==> src/rtl/lsu_pkg.sv <==
`default_nettype none
// +----------------------------------------------------------------------+
// | Module      : lsu_pkg                                                |
// | Description : Shared types and constants for the load/store unit:    |
// |               FSM state codes, funct3 access encodings, byte-enable  |
// |               base patterns and funct3 decode helpers.               |
// | Revision    : 1.0 - initial release                                  |
// +----------------------------------------------------------------------+
package lsu_pkg;

  // FSM state encoding
  typedef logic [1:0] state_t;
  localparam state_t ST_IDLE = 2'd0;
  localparam state_t ST_REQ  = 2'd1;
  localparam state_t ST_WAIT = 2'd2;

  // funct3 access encodings (size and signedness)
  localparam logic [2:0] F3_B  = 3'b000;
  localparam logic [2:0] F3_H  = 3'b001;
  localparam logic [2:0] F3_W  = 3'b010;
  localparam logic [2:0] F3_BU = 3'b100;
  localparam logic [2:0] F3_HU = 3'b101;

  // Access size after funct3 decode
  typedef enum logic [1:0] {
    SZ_B = 2'd0,
    SZ_H = 2'd1,
    SZ_W = 2'd2
  } size_e;

  // Byte-enable patterns for lane offset 0
  localparam logic [3:0] BE_B = 4'b0001;
  localparam logic [3:0] BE_H = 4'b0011;
  localparam logic [3:0] BE_W = 4'b1111;

  // Unlisted funct3 codes (011/110/111) fall through to a word access
  function automatic size_e f3_size(input logic [2:0] f3);
    case (f3)
      F3_B, F3_BU: return SZ_B;
      F3_H, F3_HU: return SZ_H;
      default:     return SZ_W;
    endcase
  endfunction

  function automatic logic f3_unsigned(input logic [2:0] f3);
    return (f3 == F3_BU) || (f3 == F3_HU);
  endfunction

endpackage
`default_nettype wire

==> src/rtl/lsu_align.sv <==
`default_nettype none
// +----------------------------------------------------------------------+
// | Module      : lsu_align                                              |
// | Description : Combinational lane steering. Builds byte enables and   |
// |               lane-replicated store data, and right-aligns and       |
// |               sign/zero-extends the loaded word.                     |
// | Revision    : 1.0 - initial release                                  |
// +----------------------------------------------------------------------+
module lsu_align
  import lsu_pkg::*;
(
  input  size_e       i_size,
  input  logic [1:0]  i_offset,
  input  logic        i_unsigned,
  input  logic [31:0] i_wdata,
  input  logic [31:0] i_rdata,
  output logic [3:0]  o_be,
  output logic [31:0] o_wdata,
  output logic [31:0] o_load_data
);

  logic [31:0] w_shift;

  // Little-endian: the addressed byte moves down to lane 0
  assign w_shift = i_rdata >> {i_offset, 3'b000};

  // Per-size byte enables, store replication and load extension
  always_comb begin
    o_be        = BE_W;
    o_wdata     = i_wdata;
    o_load_data = w_shift;
    case (i_size)
      SZ_B: begin
        o_be        = BE_B << i_offset;
        o_wdata     = {4{i_wdata[7:0]}};
        o_load_data = i_unsigned ? {24'b0, w_shift[7:0]}
                                 : {{24{w_shift[7]}}, w_shift[7:0]};
      end
      SZ_H: begin
        o_be        = BE_H << i_offset;
        o_wdata     = {2{i_wdata[15:0]}};
        o_load_data = i_unsigned ? {16'b0, w_shift[15:0]}
                                 : {{16{w_shift[15]}}, w_shift[15:0]};
      end
      default: begin
        o_be        = BE_W;
        o_wdata     = i_wdata;
        o_load_data = w_shift;
      end
    endcase
  end

endmodule
`default_nettype wire

==> src/rtl/load_store_unit.sv <==
`default_nettype none
// +----------------------------------------------------------------------+
// | Module      : load_store_unit                                        |
// | Description : Multi-cycle data-memory access unit. Accepts one       |
// |               access at a time from the datapath, runs it over a     |
// |               req/gnt/rvalid memory port and returns the extended    |
// |               load value with a single-cycle response pulse.         |
// |               Build option LSU_MISALIGN_CHECK_EN: when defined,      |
// |               misaligned H/W accesses are rejected with misalign_o;  |
// |               when undefined the address is truncated to natural     |
// |               alignment and the access proceeds.                     |
// | Revision    : 1.0 - initial release                                  |
// +----------------------------------------------------------------------+
module load_store_unit
  import lsu_pkg::*;
#(
  parameter int ADDR_WIDTH = 32,
  parameter int DATA_WIDTH = 32
) (
  input  logic                  clk_i,
  input  logic                  rst_ni,
  input  logic                  req_valid_i,
  output logic                  req_ready_o,
  input  logic                  we_i,
  input  logic [2:0]            funct3_i,
  input  logic [ADDR_WIDTH-1:0] addr_i,
  input  logic [DATA_WIDTH-1:0] wdata_i,
  output logic                  rsp_valid_o,
  output logic [DATA_WIDTH-1:0] rdata_o,
  output logic                  misalign_o,
  output logic                  mem_req_o,
  output logic                  mem_we_o,
  output logic [ADDR_WIDTH-1:0] mem_addr_o,
  output logic [3:0]            mem_be_o,
  output logic [DATA_WIDTH-1:0] mem_wdata_o,
  input  logic                  mem_gnt_i,
  input  logic                  mem_rvalid_i,
  input  logic [DATA_WIDTH-1:0] mem_rdata_i
);

  state_t                r_state;
  logic                  r_we;
  logic [2:0]            r_f3;
  logic [ADDR_WIDTH-1:0] r_addr;
  logic [DATA_WIDTH-1:0] r_wdata;
  logic                  r_rsp_valid;
  logic                  r_misalign;
  logic [DATA_WIDTH-1:0] r_rdata;

  size_e                 w_in_size;
  logic                  w_misaligned;
  logic [ADDR_WIDTH-1:0] w_addr_in;
  logic [3:0]            w_be;
  logic [31:0]           w_mem_wdata;
  logic [31:0]           w_load_data;

  assign w_in_size = f3_size(funct3_i);

`ifdef LSU_MISALIGN_CHECK_EN
  // Reject halfwords on odd addresses and words off a 4-byte boundary
  always_comb begin
    w_addr_in    = addr_i;
    w_misaligned = ((w_in_size == SZ_H) && addr_i[0]) ||
                   ((w_in_size == SZ_W) && (addr_i[1:0] != 2'b00));
  end
`else
  // No rejection: drop the offending low address bits instead
  always_comb begin
    w_misaligned = 1'b0;
    w_addr_in    = addr_i;
    case (w_in_size)
      SZ_H:    w_addr_in[0]   = 1'b0;
      SZ_W:    w_addr_in[1:0] = 2'b00;
      default: w_addr_in      = addr_i;
    endcase
  end
`endif

  lsu_align u_align (
    .i_size      (f3_size(r_f3)),
    .i_offset    (r_addr[1:0]),
    .i_unsigned  (f3_unsigned(r_f3)),
    .i_wdata     (r_wdata),
    .i_rdata     (mem_rdata_i),
    .o_be        (w_be),
    .o_wdata     (w_mem_wdata),
    .o_load_data (w_load_data)
  );

  // Request capture, memory handshake sequencing and response registering
  always_ff @(posedge clk_i or negedge rst_ni) begin
    if (!rst_ni) begin
      r_state     <= ST_IDLE;
      r_we        <= 1'b0;
      r_f3        <= 3'b000;
      r_addr      <= '0;
      r_wdata     <= '0;
      r_rsp_valid <= 1'b0;
      r_misalign  <= 1'b0;
      r_rdata     <= '0;
    end else begin
      r_rsp_valid <= 1'b0;
      r_misalign  <= 1'b0;
      case (r_state)
        ST_IDLE: begin
          if (req_valid_i) begin
            r_we    <= we_i;
            r_f3    <= funct3_i;
            r_addr  <= w_addr_in;
            r_wdata <= wdata_i;
            if (w_misaligned) begin
              // Answer directly; the unit stays ready for the next access
              r_rsp_valid <= 1'b1;
              r_misalign  <= 1'b1;
              r_rdata     <= '0;
            end else begin
              r_state <= ST_REQ;
            end
          end
        end
        ST_REQ: begin
          if (mem_gnt_i) r_state <= ST_WAIT;
        end
        ST_WAIT: begin
          if (mem_rvalid_i) begin
            r_rsp_valid <= 1'b1;
            r_rdata     <= r_we ? '0 : w_load_data;
            r_state     <= ST_IDLE;
          end
        end
        default: r_state <= ST_IDLE;
      endcase
    end
  end

  assign req_ready_o = (r_state == ST_IDLE);
  assign mem_req_o   = (r_state == ST_REQ);
  assign mem_we_o    = mem_req_o & r_we;
  assign mem_be_o    = mem_req_o ? w_be : 4'b0000;
  assign mem_addr_o  = {r_addr[ADDR_WIDTH-1:2], 2'b00};
  assign mem_wdata_o = w_mem_wdata;
  assign rsp_valid_o = r_rsp_valid;
  assign misalign_o  = r_misalign;
  assign rdata_o     = r_rdata;

endmodule
`default_nettype wire
==> config.mk <==
export PLATFORM = asap7
export DESIGN_NAME = load_store_unit
export DESIGN_NICKNAME = d
export VERILOG_FILES = /design/src/rtl/lsu_pkg.sv /design/src/rtl/lsu_align.sv /design/src/rtl/load_store_unit.sv
export SDC_FILE = /design/constraint.sdc
export NUM_CORES = 1
export LEC_CHECK = 0
export BUFFER_PORTS_ARGS = -buffer_cell BUFx2_ASAP7_75t_R
export CAP_MARGIN = 20
export CORE_UTILIZATION = 33
export CORNER = TC
export CTS_BUF_LIST = BUFx8_ASAP7_75t_R BUFx16f_ASAP7_75t_R
export CTS_CLUSTER_DIAMETER = 20
export CTS_CLUSTER_SIZE = 8
export DETAILED_ROUTE_END_ITERATION = 10
export MAX_ROUTING_LAYER = M5
export PLACE_DENSITY = 0.58
export SLEW_MARGIN = 5
export SYNTH_ARGS = -nofsm -noshare
export SYNTH_HDL_FRONTEND = slang
export SYNTH_HIERARCHICAL = 1
export SYNTH_MINIMUM_KEEP_SIZE = 0
export SYNTH_SLANG_ARGS = --single-unit
==> constraint.sdc <==
# times in ps, capacitances in fF
create_clock -name clk_i -period 660 [get_ports clk_i]
set_clock_uncertainty 5 [all_clocks]
set_input_delay 99 -clock clk_i [delete_from_list [all_inputs] [get_ports clk_i]]
set_output_delay 99 -clock clk_i [all_outputs]
set_load 2 [all_outputs]
# After elaboration in Yosys (flattened, before gate mapping)
# Cells that the tools add are included.
dict set report op_classes {
  reduce_logical 13
  mul 0
  addsub 0
  n_div 0
  shift 3
  n_lt_le_gt_ge 0
  bitwise 1
  eq_ne 14
  muxes 17
}
# cell count
set op_table {}
lappend op_table {{32-bit case mux with 2 select lines} 2}
lappend op_table {{32-bit two-way mux} 3}
lappend op_table {{32-bit by 5-bit right shift with 32-bit output} 1}
lappend op_table {{3-bit == test, second input constant} 4}
lappend op_table {{2-bit OR reduction} 5}
lappend op_table {{2-bit case mux with 2 select lines} 2}
lappend op_table {{4-bit case mux with 2 select lines} 1}
lappend op_table {{2-bit by 1-bit == test with 1-bit output, second input constant} 3}
lappend op_table {{3-bit by 1-bit == test with 1-bit output, second input constant} 2}
lappend op_table {{3-bit logical NOT} 2}
lappend op_table {{2-bit two-way mux} 3}
lappend op_table {{2-bit case mux with 3 select lines} 1}
lappend op_table {{2-bit == test, second input constant} 2}
lappend op_table {{2-bit logical NOT} 2}
lappend op_table {{1-bit two-way mux} 4}
lappend op_table {{4-bit two-way mux} 1}
lappend op_table {{2-bit != test, second input constant} 2}
lappend op_table {{2-bit AND reduction} 2}
lappend op_table {{1-bit by 2-bit << shifter with 4-bit output, first input constant} 1}
lappend op_table {{2-bit by 2-bit << shifter with 4-bit output, first input constant} 1}
lappend op_table {{3-bit AND reduction} 1}
lappend op_table {{2-bit by 1-bit != test with 1-bit output, second input constant} 1}
lappend op_table {{1-bit AND} 1}
lappend op_table {{1-bit logical OR} 1}
dict set report totals {
  n_memories 0
  input_bits 105
  wordCells 55
  rom_bits 0
  output_inout_bits 105
  ff_bits 103
  latchBits 0
  mem_bits_rw 0
}

# Longest topological paths before layout
# Gate-level depths: netlist of run 1.
dict set report depth {
  depth_word 6
  ltp_mapped 9
}

# Hierarchy
# Netlist of run 1, hierarchy kept.
# module area_per_inst_um2 cells_each instances seq_area_each_um2
set modules_own_cells {}
lappend modules_own_cells {load_store_unit 69.692 492 1 39.045}
lappend modules_own_cells {lsu_align 19.683 215 1 0.000}

# Worst setup path after synthesis of run 1
# OpenSTA, ideal clock, no wires.
dict set report synth_timing {
  path_type {reg-to-output}
  start {reg r_addr[0]}
  end {out mem_be_o[2]}
  setup_slack_ps 345.6
  required_time_ps 556.0
  arrival_time_ps 210.4
  path_stages_with_launch 8
  n_path_buf 2
  path_cell_list {DFFASRHQNx1 -> INVx1 -> BUFx6f -> INVx2 -> BUFx2 -> AO21x1 -> OR2x2 -> AND3x1}
}
dict set report synth_via {
  elab_chain_cells 3
  word_cells_on_any_way 4
}
# item line_no
set synth_rtl {}
lappend synth_rtl {{from (decl)} load_store_unit.sv:44} ;# logic [ADDR_WIDTH-1:0] r_addr;
lappend synth_rtl {{from (signal assigned)} load_store_unit.sv:109} ;# r_addr <= w_addr_in;
lappend synth_rtl {{2-bit by 2-bit << shifter with 4-bit output / 1-bit by 2-bit << shifter with 4-bit output (equally long branches)} {lsu_align.sv:40, lsu_align.sv:34}}
lappend synth_rtl {{4-bit case mux with 2 select lines (*)} lsu_align.sv:32} ;# case (i_size)
lappend synth_rtl {{net w_be[2]} load_store_unit.sv:53} ;# logic [3:0] w_be;
lappend synth_rtl {{4-bit two-way mux (*)} load_store_unit.sv:139} ;# assign mem_be_o = mem_req_o ? w_be : 4'b0000;
lappend synth_rtl {{to (decl)} load_store_unit.sv:34} ;# output logic [3:0] mem_be_o,
# The timed path passes the listed nets; every way through them passes the cells marked *.

# Worst setup path after layout of run 1
dict set report layout_timing {
  start {reg r_addr[1]}
  end {reg r_rdata[30], in the netlist rdata_o[30]}
}
dict set report layout_via {
  elab_chain_cells 4
  word_cells_on_any_way 5
}
# item line_no
set layout_rtl {}
lappend layout_rtl {{32-bit by 5-bit right shift with 32-bit output (*)} lsu_align.sv:25} ;# assign w_shift = i_rdata >> {i_offset, 3'b000};
lappend layout_rtl {{32-bit two-way mux (on tied branches)} {lsu_align.sv:42, lsu_align.sv:36}}
lappend layout_rtl {{32-bit case mux with 2 select lines (*)} lsu_align.sv:32}
lappend layout_rtl {{net w_load_data[30]} load_store_unit.sv:55} ;# logic [31:0] w_load_data;
lappend layout_rtl {{32-bit two-way mux (*)} load_store_unit.sv:127} ;# r_rdata <= r_we ? '0 : w_load_data;
lappend layout_rtl {{to (signal assigned)} load_store_unit.sv:127}
lappend layout_rtl {{to (decl)} load_store_unit.sv:48} ;# logic [DATA_WIDTH-1:0] r_rdata;
# Marks and branches as above.
# A chain may end at the register's enable or synchronous reset.

==> run summary, run 1 <==
The flow ran to the end, and the final reports show no timing, DRC or antenna violations. The floorplan step set the die height to 18.46 um. Register bit count reported by yosys: 103. The worst path uses 72.89% of the clock period.

In the synthesized netlist the async set-or-reset flop fraction comes to 100.0%. The worst pin sits at a relative slew slack of 27.30%. The global routing usage summed across all routing layers is 10.44%. The logs give 0 for the max-slew violation count and 70 for the largest net degree at the start of global routing. The logs give 33 for the count of synthesis-stage warnings from yosys and 30 for the number of distinct library cells after synthesis. The tools report the maximum clock frequency as 2079 MHz. After detailed routing, the M3 layer carries 1030 um of wire.

The root buffer cell was BUFx8. The sequential cells in the finished layout cover a total of 39.05 sq um. TritonCTS built the clock tree. After clock tree synthesis, the repair step resized 0 gates. After detailed routing, the average wire length per cell comes to 2.135 um. Once detail routing completed, the nets flagged for antenna violations numbered 0. The die is 18.46 um wide. The first global-routing pass estimated 3456 um of wire. The run gives 0.5891 as the global placement routability congestion. Yosys attributes the largest share of cell area to DFFASRHQNx1 44%, AO21x1 17%, AND2x2 13%, BUFx2 5.8%, INVx1 5.3%. Of the cells placed in the final design, the portion with a size suffix greater than 1 is 40.42%. The transition at the pin with the smallest max-transition slack works out to 232.6 ps. In the layout the commonest cells are 205 x BUFx2, 171 x AO21x1, 133 x AND2x2. The tightest min-delay check is of the primary input to asynchronous set/reset pin type.

After floorplanning, the core was sized to cover 265.9 sq um. In the final design database the tool counted 1,046 nets. The logs give 43.69% for the share of synthesized area occupied by flip-flops and latches and 186 for the number of violations reported at the end of detailed-routing iteration 0. In this run the cell area of the synthesized design comes to 89.38 sq um. Fill cells in the final layout number 1,464. The number of hold violations in the final report came out at 0.

Of all nets on the critical path, the largest fanout is 28. STA classifies the critical path endpoint as a flip-flop. The logs give 707 for the instance count of the mapped netlist and 1674 um for the detailed-placement wirelength estimate. The tools report the total overflow reported by the global router as 0.

Tracing the worst setup path back leads to its startpoint at r_addr[1]$_DFFE_PN0P_. The synthesis-to-layout area growth came out at 19.94%. The number of hold buffers added after CTS was 0. For this run, the leading register cell type out of synthesis is DFFASRHQNx1. Dividing the synthesized area by the synthesized cell count gives 0.1264 sq um. The final count of negative-setup-slack endpoints came out at 0. Post-CTS timing repair inserted 0 buffers for setup. For the worst setup path, the data arrival time is 514 ps.

For the M4 wirelength from detailed routing, the log shows 202 um. Total of max-cap violations: 0. The count of buffers added on input and output ports is 206. The total clock sinks is 103. Setup repair after global routing left no endpoint under its margin.

STA classifies the critical path startpoint as a flip-flop. In the final layout, the multi-input gates occupy 37.53 sq um. The startpoint identified for the worst register-to-register timing path is r_addr[1]$_DFFE_PN0P_. The overall via count from detail_route came out at 6,806.

The top cell type by area accounts for 43.69% of the synthesized area. The first-pass detailed-route iteration total is 3. The logs give 210 for the number of placed I/O pins and 2 for the maximum buffer depth of the clock tree. The setup slack on the worst flop-to-flop path came out at 179 ps. The H-tree depth is 3, and the clock transition at the registers of the reported paths is 21 ps. The via count of the first global-routing pass came out at 6,188. For the sum of negative setup slack, the log shows 0 ps. The floorplan has 60 rows.

The most frequent standard cell in the layout excluding fill and tap cells was BUFx2. The wire length the detailed router placed on M2 was 918 um; the CTS buffer count was 9. The logs give 0 for the remaining routing DRC violations and 693 ps for the critical path required time. The cell type with the highest aggregate area in the netlist is DFFASRHQNx1. The die covers 340.7 sq um. In this run the top signal layer used is M5. The run gives 57 ps as the worst-skew pair later-pin latency. The critical path is of the flip-flop to flip-flop type. For this design the ratio of total power to cell area is 10,510 nW/um^2. The ratio of routed vias to standard cells is 6.391.

The routed design has 2274 um of wire. VDD sags by at most 2.527 mV. The initial utilization of the core area, before any placement, comes to 33.61%. The leakage power is 75.64 nW. The tools report the antenna diode count as 0. For the finished layout, the period the worst path requires is 481.1 ps. The final worst hold slack was 48.21 ps.
worst max-delay path, stage by stage, from the launching register on:
cell and delay (ps):
DFFASRHQNx1 56, INVx1 57, INVx3 64, AOI211x1 40
AOI211x1 115, AO221x2 59, AND5x1 41, AO21x1 18
cell families after synthesis:
group,after synthesis,share of synthesized area [%]
AOI/OAI and AO/OA,203,21.42
buffers and inverters,204,14.23
other,2,0.09788
DFF,103,43.69
and+or+nand+nor,195,20.57
metrics by stage:
step                      total power, mW  instances  util (%)  instance area (sq um)  worst slack, ps
final                               1.126       1065     40.31                  107.2            178.9
after global routing                1.178       1065     40.31                  107.2            158.4
after detailed placement            1.021       1050     39.54                  105.2            180.9
after CTS                           1.138       1065     40.31                  107.2            180.1
after floorplan                    0.9036        811         -                  93.92            345.6
after global placement              1.019       1050     39.54                  105.2            188.2
cell usage after synthesis, types with 5 or more instances:
master and number:
AND2x2 133, AND3x1 17, AND5x1 32, AO21x1 171
AO21x2 10, AO221x1 14, BUFx2 71, BUFx3 11
BUFx6f 6, DFFASRHQNx1 103, INVx1 109, OR2x2 5
layer usage:
layer / global-route usage (%) / vias to the layer above
M1: - / 2634
M2: 18.95 / 3658
M3: 14.74 / 391
M4: 2.772 / 123
M5: 3.157 / 0
M6: - / 0
M7: - / -
flip-flops by register name (all words and copies together), names as in the netlist:
signal and count:
r_addr 32, r_wdata 32, rdata_o 32, r_f3 3, r_state 2, r_we 1
rsp_valid_o 1
power by group:
group / internal (mW) / switching [mW] / total (mW)
combinational: 0.324 / 0.354 / 0.679
sequential: 0.296 / 0.0343 / 0.330
clock: 0.0505 / 0.0667 / 0.117
layout make-up:
type,count,share of cell area (%)
Sequential cell,103,36.43
Multi-Input combinational cell,398,35.01
Timing Repair Buffer,210,14.35
Inverter,113,4.720
Tie cell,106,4.325
Tap cell,120,3.264
Clock buffer,9,1.469
Clock inverter,6,0.4353
final timing paths:
kind | to | cells after the start
max | rdata_o[30]$_DFFE_PN0P_ | 7
max in group asynchronous | r_wdata[23]$_DFFE_PN0P_ | 2
min in group clk_i | r_addr[0]$_DFFE_PN0P_ | 1
max reg2reg | rdata_o[30]$_DFFE_PN0P_ | 7
min reg2reg | r_addr[0]$_DFFE_PN0P_ | 1
min | r_wdata[21]$_DFFE_PN0P_ | 1
Power figures use the tool's default switching activity.
==> inputs of run 2 (changes only) <==
--- a/config.mk
+++ b/config.mk
@@ -14,7 +14,7 @@
 export CTS_CLUSTER_SIZE = 8
 export DETAILED_ROUTE_END_ITERATION = 10
 export MAX_ROUTING_LAYER = M5
-export PLACE_DENSITY = 0.58
+export PLACE_DENSITY = 0.6
 export SLEW_MARGIN = 5
 export SYNTH_ARGS = -nofsm -noshare
 export SYNTH_HDL_FRONTEND = slang
==> constraint.sdc (replaced) <==
# times in ps, capacitances in fF
create_clock -name clk_i -period 440 [get_ports clk_i]
set_clock_uncertainty 5 [all_clocks]
set_input_delay 66 -clock clk_i [delete_from_list [all_inputs] [get_ports clk_i]]
set_output_delay 66 -clock clk_i [all_outputs]
set_load 2 [all_outputs]
==> run summary, run 2 (same netlist as run 1, synthesis figures left out) <==
TritonCTS built the clock tree. The final count of negative-setup-slack endpoints is 0 (unchanged). The area of all sequential standard cells came out at 39.05 sq um (unchanged). Global placement routability congestion: 0.6102 (+3.6%). The cell area after placement is 106.0 sq um (+0.80%), and the number of I/O port buffers is 206 (unchanged).

The number of gates resized after cts was 0 (unchanged); the placeable core region was 265.9 sq um (unchanged). The area of the die is 340.7 sq um (unchanged), and the global-route M4 utilization is 3.274% (+0.50 points). The total clock sinks was 103 (unchanged); the clock transition at the registers of the reported paths was 21 ps (about the same). Largest net degree at the start of global routing: 70 (unchanged).

Static timing analysis puts the maximum clock frequency at 2652 MHz. Remaining routing DRC violations: 0 (unchanged). The transition at the pin with the smallest max-transition slack works out to 181.9 ps (-50.72 ps). The most frequent standard cell in the layout excluding fill and tap cells is BUFx2. The run gives 9 (unchanged) as the CTS buffer count. The tools report the critical path launch point type as a flip-flop. The run gives 0 ps (unchanged) as the sum of negative setup slack.

The critical path required time came out at 369 ps (-324 ps). The run gives 2 (unchanged) as the maximum buffer depth of the clock tree. After layout, the minimum clock period comes to 377.1 ps. The via count of the first global-routing pass came out at 6,220 (+0.52%). The tools report the initial core utilization as 33.61% (unchanged). The number of placed I/O pins is 210 (unchanged), and the total of max-cap violations is 0 (unchanged).

The average wire per cell in the routed design was 2.159 um (+1.1%); the synthesis-to-layout area growth was 21.39%. The final non-filler cell total was 1,075 (+0.94%). The number of antenna-violating nets in the routed design was 0 (unchanged); the setup slack on the worst flop-to-flop path was 84 ps (-95 ps). The final critical path takes up 85.71% of the cycle. The H-tree depth came out at 3 (unchanged).

For the detailed-placement wirelength estimate, the log shows 1713 um (+2.4%). The type of the setup path with the least slack is flip-flop to output pin. The flow ran to the end, and the final reports show no timing, DRC or antenna violations. The run gives 10.68% (+0.24 points) as the global routing usage summed across all routing layers. The maximum vdd ir drop is 4.362 mV (+73%), and the first-pass detailed-route iteration total is 6 (+3). The leakage power is 77.32 nW (+2.2%), and the area of all placed cells without fillers is 108.5 sq um (+1.2%). The tree is rooted in a BUFx8.

The layer flagged by global routing as most heavily used is M2. The hold buffer count at cts came out at 0 (unchanged). The max-slew violation count is 0 (unchanged). The tightest min-delay check is of the primary input to asynchronous set/reset pin type.

STA classifies the critical path endpoint as an output pin. The post-CTS setup-driven buffer insertion count was 0 (unchanged); the post-route total power was 1.717 mW (+52%). The number of core rows was 60 (unchanged). The post-placement setup slack was 87.15 ps (-93.73 ps). The fraction of final layout cells with drive strength greater than 1 is 41.05% (+0.62 points).

The fraction of the core area covered by cells at the end of the flow came out at 40.79% (+0.49 points). The arrival time of data at the critical path endpoint was 306 ps (-208 ps). The ratio of routed vias to standard cells was 6.460 (+1.1%). The final worst hold slack was 14.69 ps (-33.51 ps).

The routing usage on M2 is 19.38% (+0.43 points). For the M3 usage, the log shows 14.75% (about the same). The setup slack after layout was 62.87 ps (-116.0 ps); the multi-input logic area was 37.53 sq um (unchanged). The top fanout value on the critical path works out to 26 (-7.1%).

The die extent in x was 18.46 um (unchanged); the overall via count from detail_route was 6,945 (+2.0%). The layout net count was 1,055 (+0.86%); the antenna diode count was 0 (unchanged). Total wire length after detailed routing: 2321 um (+2.1%).

The vertical die dimension came out at 18.46 um (unchanged). The post-placement cell count came out at 1,059 (+0.86%). In the layout the commonest cells are 205 x BUFx2, 171 x AO21x1, 133 x AND2x2. The total overflow reported by the global router is 0 (unchanged), and the number of hold violations in the final report is 0 (unchanged).

The first-pass GRT wire length is 3523 um (+1.9%), and the power density over cell area is 15,820 nW/um^2 (+51%). The count of filler cells inserted in the layout was 1,470 (+0.41%); the worst-skew pair later-pin latency was 56 ps (about the same). The number of violations reported at the end of detailed-routing iteration 0 is 266 (+43%), and the normalized max-slew margin is 43.15% (+16 points).

Setup repair after global routing left no endpoint under its margin.
## run 2: cell type report
cell class,count,area share [%]
Clock buffer,10,1.613
Inverter,113,4.663
Tie cell,106,4.274
Multi-Input combinational cell,398,34.59
Sequential cell,103,35.99
Clock inverter,6,0.6854
Tap cell,120,3.225
Timing Repair Buffer,219,14.96
## run 2: routing by layer
layer,vias up,routed length [um]
M1,2653,-
M2,3672,908
M3,487,1028
M4,133,259
M5,0,124
M6,0,0
M7,-,0
## run 2: worst paths after layout
kind	end	depth (start not counted)	start
setup / recovery	mem_wdata_o[8]	6	r_f3[1]$_DFFE_PN0P_
hold / removal	r_wdata[17]$_DFFE_PN0P_	1	rst_ni
setup reg to reg	rdata_o[29]$_DFFE_PN0P_	7	r_f3[1]$_DFFE_PN0P_
hold reg to reg	r_addr[0]$_DFFE_PN0P_	1	r_addr[0]$_DFFE_PN0P_
max in group asynchronous	rdata_o[20]$_DFFE_PN0P_	2	rst_ni
min in group clk_i	r_state[1]$_DFFE_PN0P_	2	mem_gnt_i
## run 2: worst max-delay path, stage by stage (launching register included)
cell         delay, ps
DFFASRHQNx1         66
INVx1               17
BUFx3               41
NOR2x1              42
AND2x2              32
AO21x1              24
BUFx2               24
## run 2: report_power, final
part / internal [mW] / leakage, nW / switching, mW / total (mW)
logic: 0.493 / 57.2 / 0.546 / 1.04
clock network: 0.0847 / 3.02 / 0.104 / 0.189
registers: 0.444 / 17.1 / 0.0452 / 0.489
total: 1.02 / 77.3 / 0.695 / 1.72
==> inputs of run 3 (changes only) <==
--- a/config.mk
+++ b/config.mk
@@ -7,14 +7,14 @@
 export LEC_CHECK = 0
 export BUFFER_PORTS_ARGS = -buffer_cell BUFx2_ASAP7_75t_R
 export CAP_MARGIN = 20
-export CORE_UTILIZATION = 33
+export CORE_UTILIZATION = 48
 export CORNER = TC
 export CTS_BUF_LIST = BUFx8_ASAP7_75t_R BUFx16f_ASAP7_75t_R
 export CTS_CLUSTER_DIAMETER = 20
 export CTS_CLUSTER_SIZE = 8
 export DETAILED_ROUTE_END_ITERATION = 10
 export MAX_ROUTING_LAYER = M5
-export PLACE_DENSITY = 0.6
+export PLACE_DENSITY = 0.78
 export SLEW_MARGIN = 5
 export SYNTH_ARGS = -nofsm -noshare
 export SYNTH_HDL_FRONTEND = slang
==> run summary, run 3 (same netlist as run 1, synthesis figures left out) <==
The flow ran to the end, and the final reports show no timing, DRC or antenna violations. For the first-pass detailed-route iteration total, the log shows 5 (-1). The tools report the internal portion of total power as 1.010 mW (-1.1%).

The final count of negative-setup-slack endpoints is 0 (unchanged), and the clock group share of total power is 10.5% (-0.5 points). The tools report the number of violations reported at the end of detailed-routing iteration 0 as 300 (+13%). For the normalized max-slew margin, the log shows 26.66% (-16 points).

The global placement routability congestion was 0.6995 (+15%); the total of max-cap violations was 0 (unchanged). The tools report the critical path launch point type as a flip-flop. In the layout the commonest cells are 205 x BUFx2, 171 x AO21x1, 133 x AND2x2. The run gives 76.80 nW (-0.68%) as the leakage power. The cell depth of the worst setup path works out to 6 (unchanged). The fraction of the core area covered by cells at the end of the flow is 58.61% (+18 points), and the power density over cell area is 15,780 nW/um^2 (-0.29%). The critical path in this run is classified as flip-flop to output pin.

The tools report the area of all placed cells without fillers as 107.7 sq um (-0.75%). Among all stages on the critical path, the largest delay is contributed by DFFASRHQNx1. Part of the total power dissipated in combinational logic: 60.7% (+0.2 points).

The area of the die is 244.8 sq um (-28%). The layout net count is 1,054 (-0.095%). The first-pass GRT wire length is 3307 um (-6.1%), and the antenna diode count is 0 (unchanged). The maximum clock frequency came out at 2593 MHz (-2.2%). The top fanout value on the critical path works out to 27 (+3.8%).

The die extent in x was 15.65 um (-15%); the number of core rows was 50 (-17%). The worst hold-check path type was primary input to asynchronous set/reset pin. The vertical die dimension was 15.65 um (-15%).

The tools report the remaining routing DRC violations as 0 (unchanged). The number of buffers and inverters on the critical path came out at 3 (unchanged). The delay contributed by the slowest stage of the critical path was 66 ps (about the same).

Largest delay contributor family on the critical path: buffers and inverters. The number of I/O port buffers is 206 (unchanged), and the initial core utilization is 48.65% (+15 points). The run gives 369 ps (about the same) as the critical path required time. Sum of negative setup slack: 0 ps (unchanged). The fraction of power consumed by sequential logic is 28.8% (+0.3 points). The tools report the total wire length after detailed routing as 2114 um (-8.9%). TritonCTS built the clock tree. Number of gates resized after cts: 0 (unchanged).

Number of hold violations in the final report: 0 (unchanged). The overall via count from detail_route is 7,003 (+0.84%), and the shortest period the worst path allows is 385.6 ps (+8.456 ps). The hold buffer count at cts is 0 (unchanged), and the max-slew violation count is 0 (unchanged).

The share of the cycle needed by the critical path after routing was 87.63% (+1.9 points). The total overflow reported by the global router was 0 (unchanged). The global routing usage summed across all routing layers is 13.69% (+3.0 points), and the H-tree depth is 3 (unchanged). The critical path goes through INVx1, INVx2, AO21x1, OR2x2, AND3x1, BUFx2.

The maximum vdd ir drop came out at 3.529 mV (-19%). The tools report the maximum buffer depth of the clock tree as 2 (unchanged). The total clock sinks came out at 103 (unchanged).

The cell sitting at the root of the clock tree is a BUFx8. Setup repair after global routing left no endpoint under its margin. The fraction of final layout cells with drive strength greater than 1 was 41.09% (+0.043 points). The fraction of power spent switching nets is 40.53% (about the same).

The tools report the CTS buffer count as 9 (unchanged). The post-CTS setup-driven buffer insertion count is 0 (unchanged), and the worst reg2reg path depth is 8 (+1). The clock transition at the registers of the reported paths was 21 ps (about the same). The transition at the pin with the smallest max-transition slack was 234.7 ps (+52.75 ps); the arrival time of data at the critical path endpoint was 315 ps (+8 ps). Compared with the post-synthesis result, the final layout area differs by 20.47%.

The tools report the largest net degree at the start of global routing as 70 (unchanged). The tools report the via count of the first global-routing pass as 6,547 (+5.3%). For the placeable core region, the log shows 183.7 sq um (-31%).

The average wire per cell in the routed design works out to 2.006 um (-7.1%). The run gives 55 ps (about the same) as the worst-skew pair later-pin latency. Cell area after placement: 105.3 sq um (-0.63%). The ratio of routed vias to standard cells works out to 6.644 (+2.8%). The run gives 1561 um (-8.9%) as the detailed-placement wirelength estimate. The most frequent standard cell in the layout excluding fill and tap cells is BUFx2.

The power dissipated by switching net loads was 688.6 uW (-0.98%). Type of element capturing the critical path: an output pin. The tools report the number of antenna-violating nets in the routed design as 0 (unchanged). The tools report the number of placed I/O pins as 210 (unchanged).
==> run 3: per-layer routing <==
metal	wire [um]	up-vias	track usage [%]	part of all wire, %
M7	0	-	-	0
M6	0	0	-	0
M5	128	0	4.319	6.1
M4	249	134	3.655	12
M3	958	567	19.78	45
M2	778	3651	24.13	37
M1	-	2651	-	-
==> run 3: path summary, 6_finish.rpt <==
kind                            slack, ps                      end                  start
worst min register to register         51    r_addr[0]$_DFFE_PN0P_  r_addr[0]$_DFFE_PN0P_
min in group clk_i                     26   r_state[1]$_DFFE_PN0P_              mem_gnt_i
worst max register to register         66  rdata_o[29]$_DFFE_PN0P_  r_addr[0]$_DFFE_PN0P_
worst min-delay path                   14  r_wdata[21]$_DFFE_PN0P_                 rst_ni
max in group asynchronous             278   r_wdata[3]$_DFFE_PN0P_                 rst_ni
worst max-delay path                   54              mem_be_o[2]  r_addr[0]$_DFFE_PN0P_
==> run 3: layout make-up <==
cell class / count / area (sq um)
fill: 1053 / 76.03
sequential: 103 / 39.05
multi-input combinational: 398 / 37.53
timing repair buffer: 218 / 16.14
inverter: 113 / 5.059
tie: 106 / 4.636
tap: 100 / 2.916
clock buffer: 9 / 1.575
clock inverter: 7 / 0.7727
==> run 3: per-stage QoR <==
stage	std cells	hold slack [ps]	total power, mW	setup slack (ps)
4_1_cts	1054	24.03	1.704	52.86
5_1_grt	1054	18.33	1.765	40.95
3_3_place_gp	1038	51.83	1.520	76.44
3_5_place_dp	1038	52.21	1.527	71.06
2_1_floorplan	811	39.84	1.355	128.8
6_report	1054	14.40	1.699	54.41
==> run 3: power groups by stage <==
stage	Combinational (mW)	Clock, mW	Sequential, mW
2_1_floorplan	0.868	0	0.487
3_3_place_gp	1.02	0	0.495
3_5_place_dp	1.03	0	0.497
4_1_cts	1.03	0.180	0.490
5_1_grt	1.08	0.189	0.495
6_report	1.03	0.178	0.489
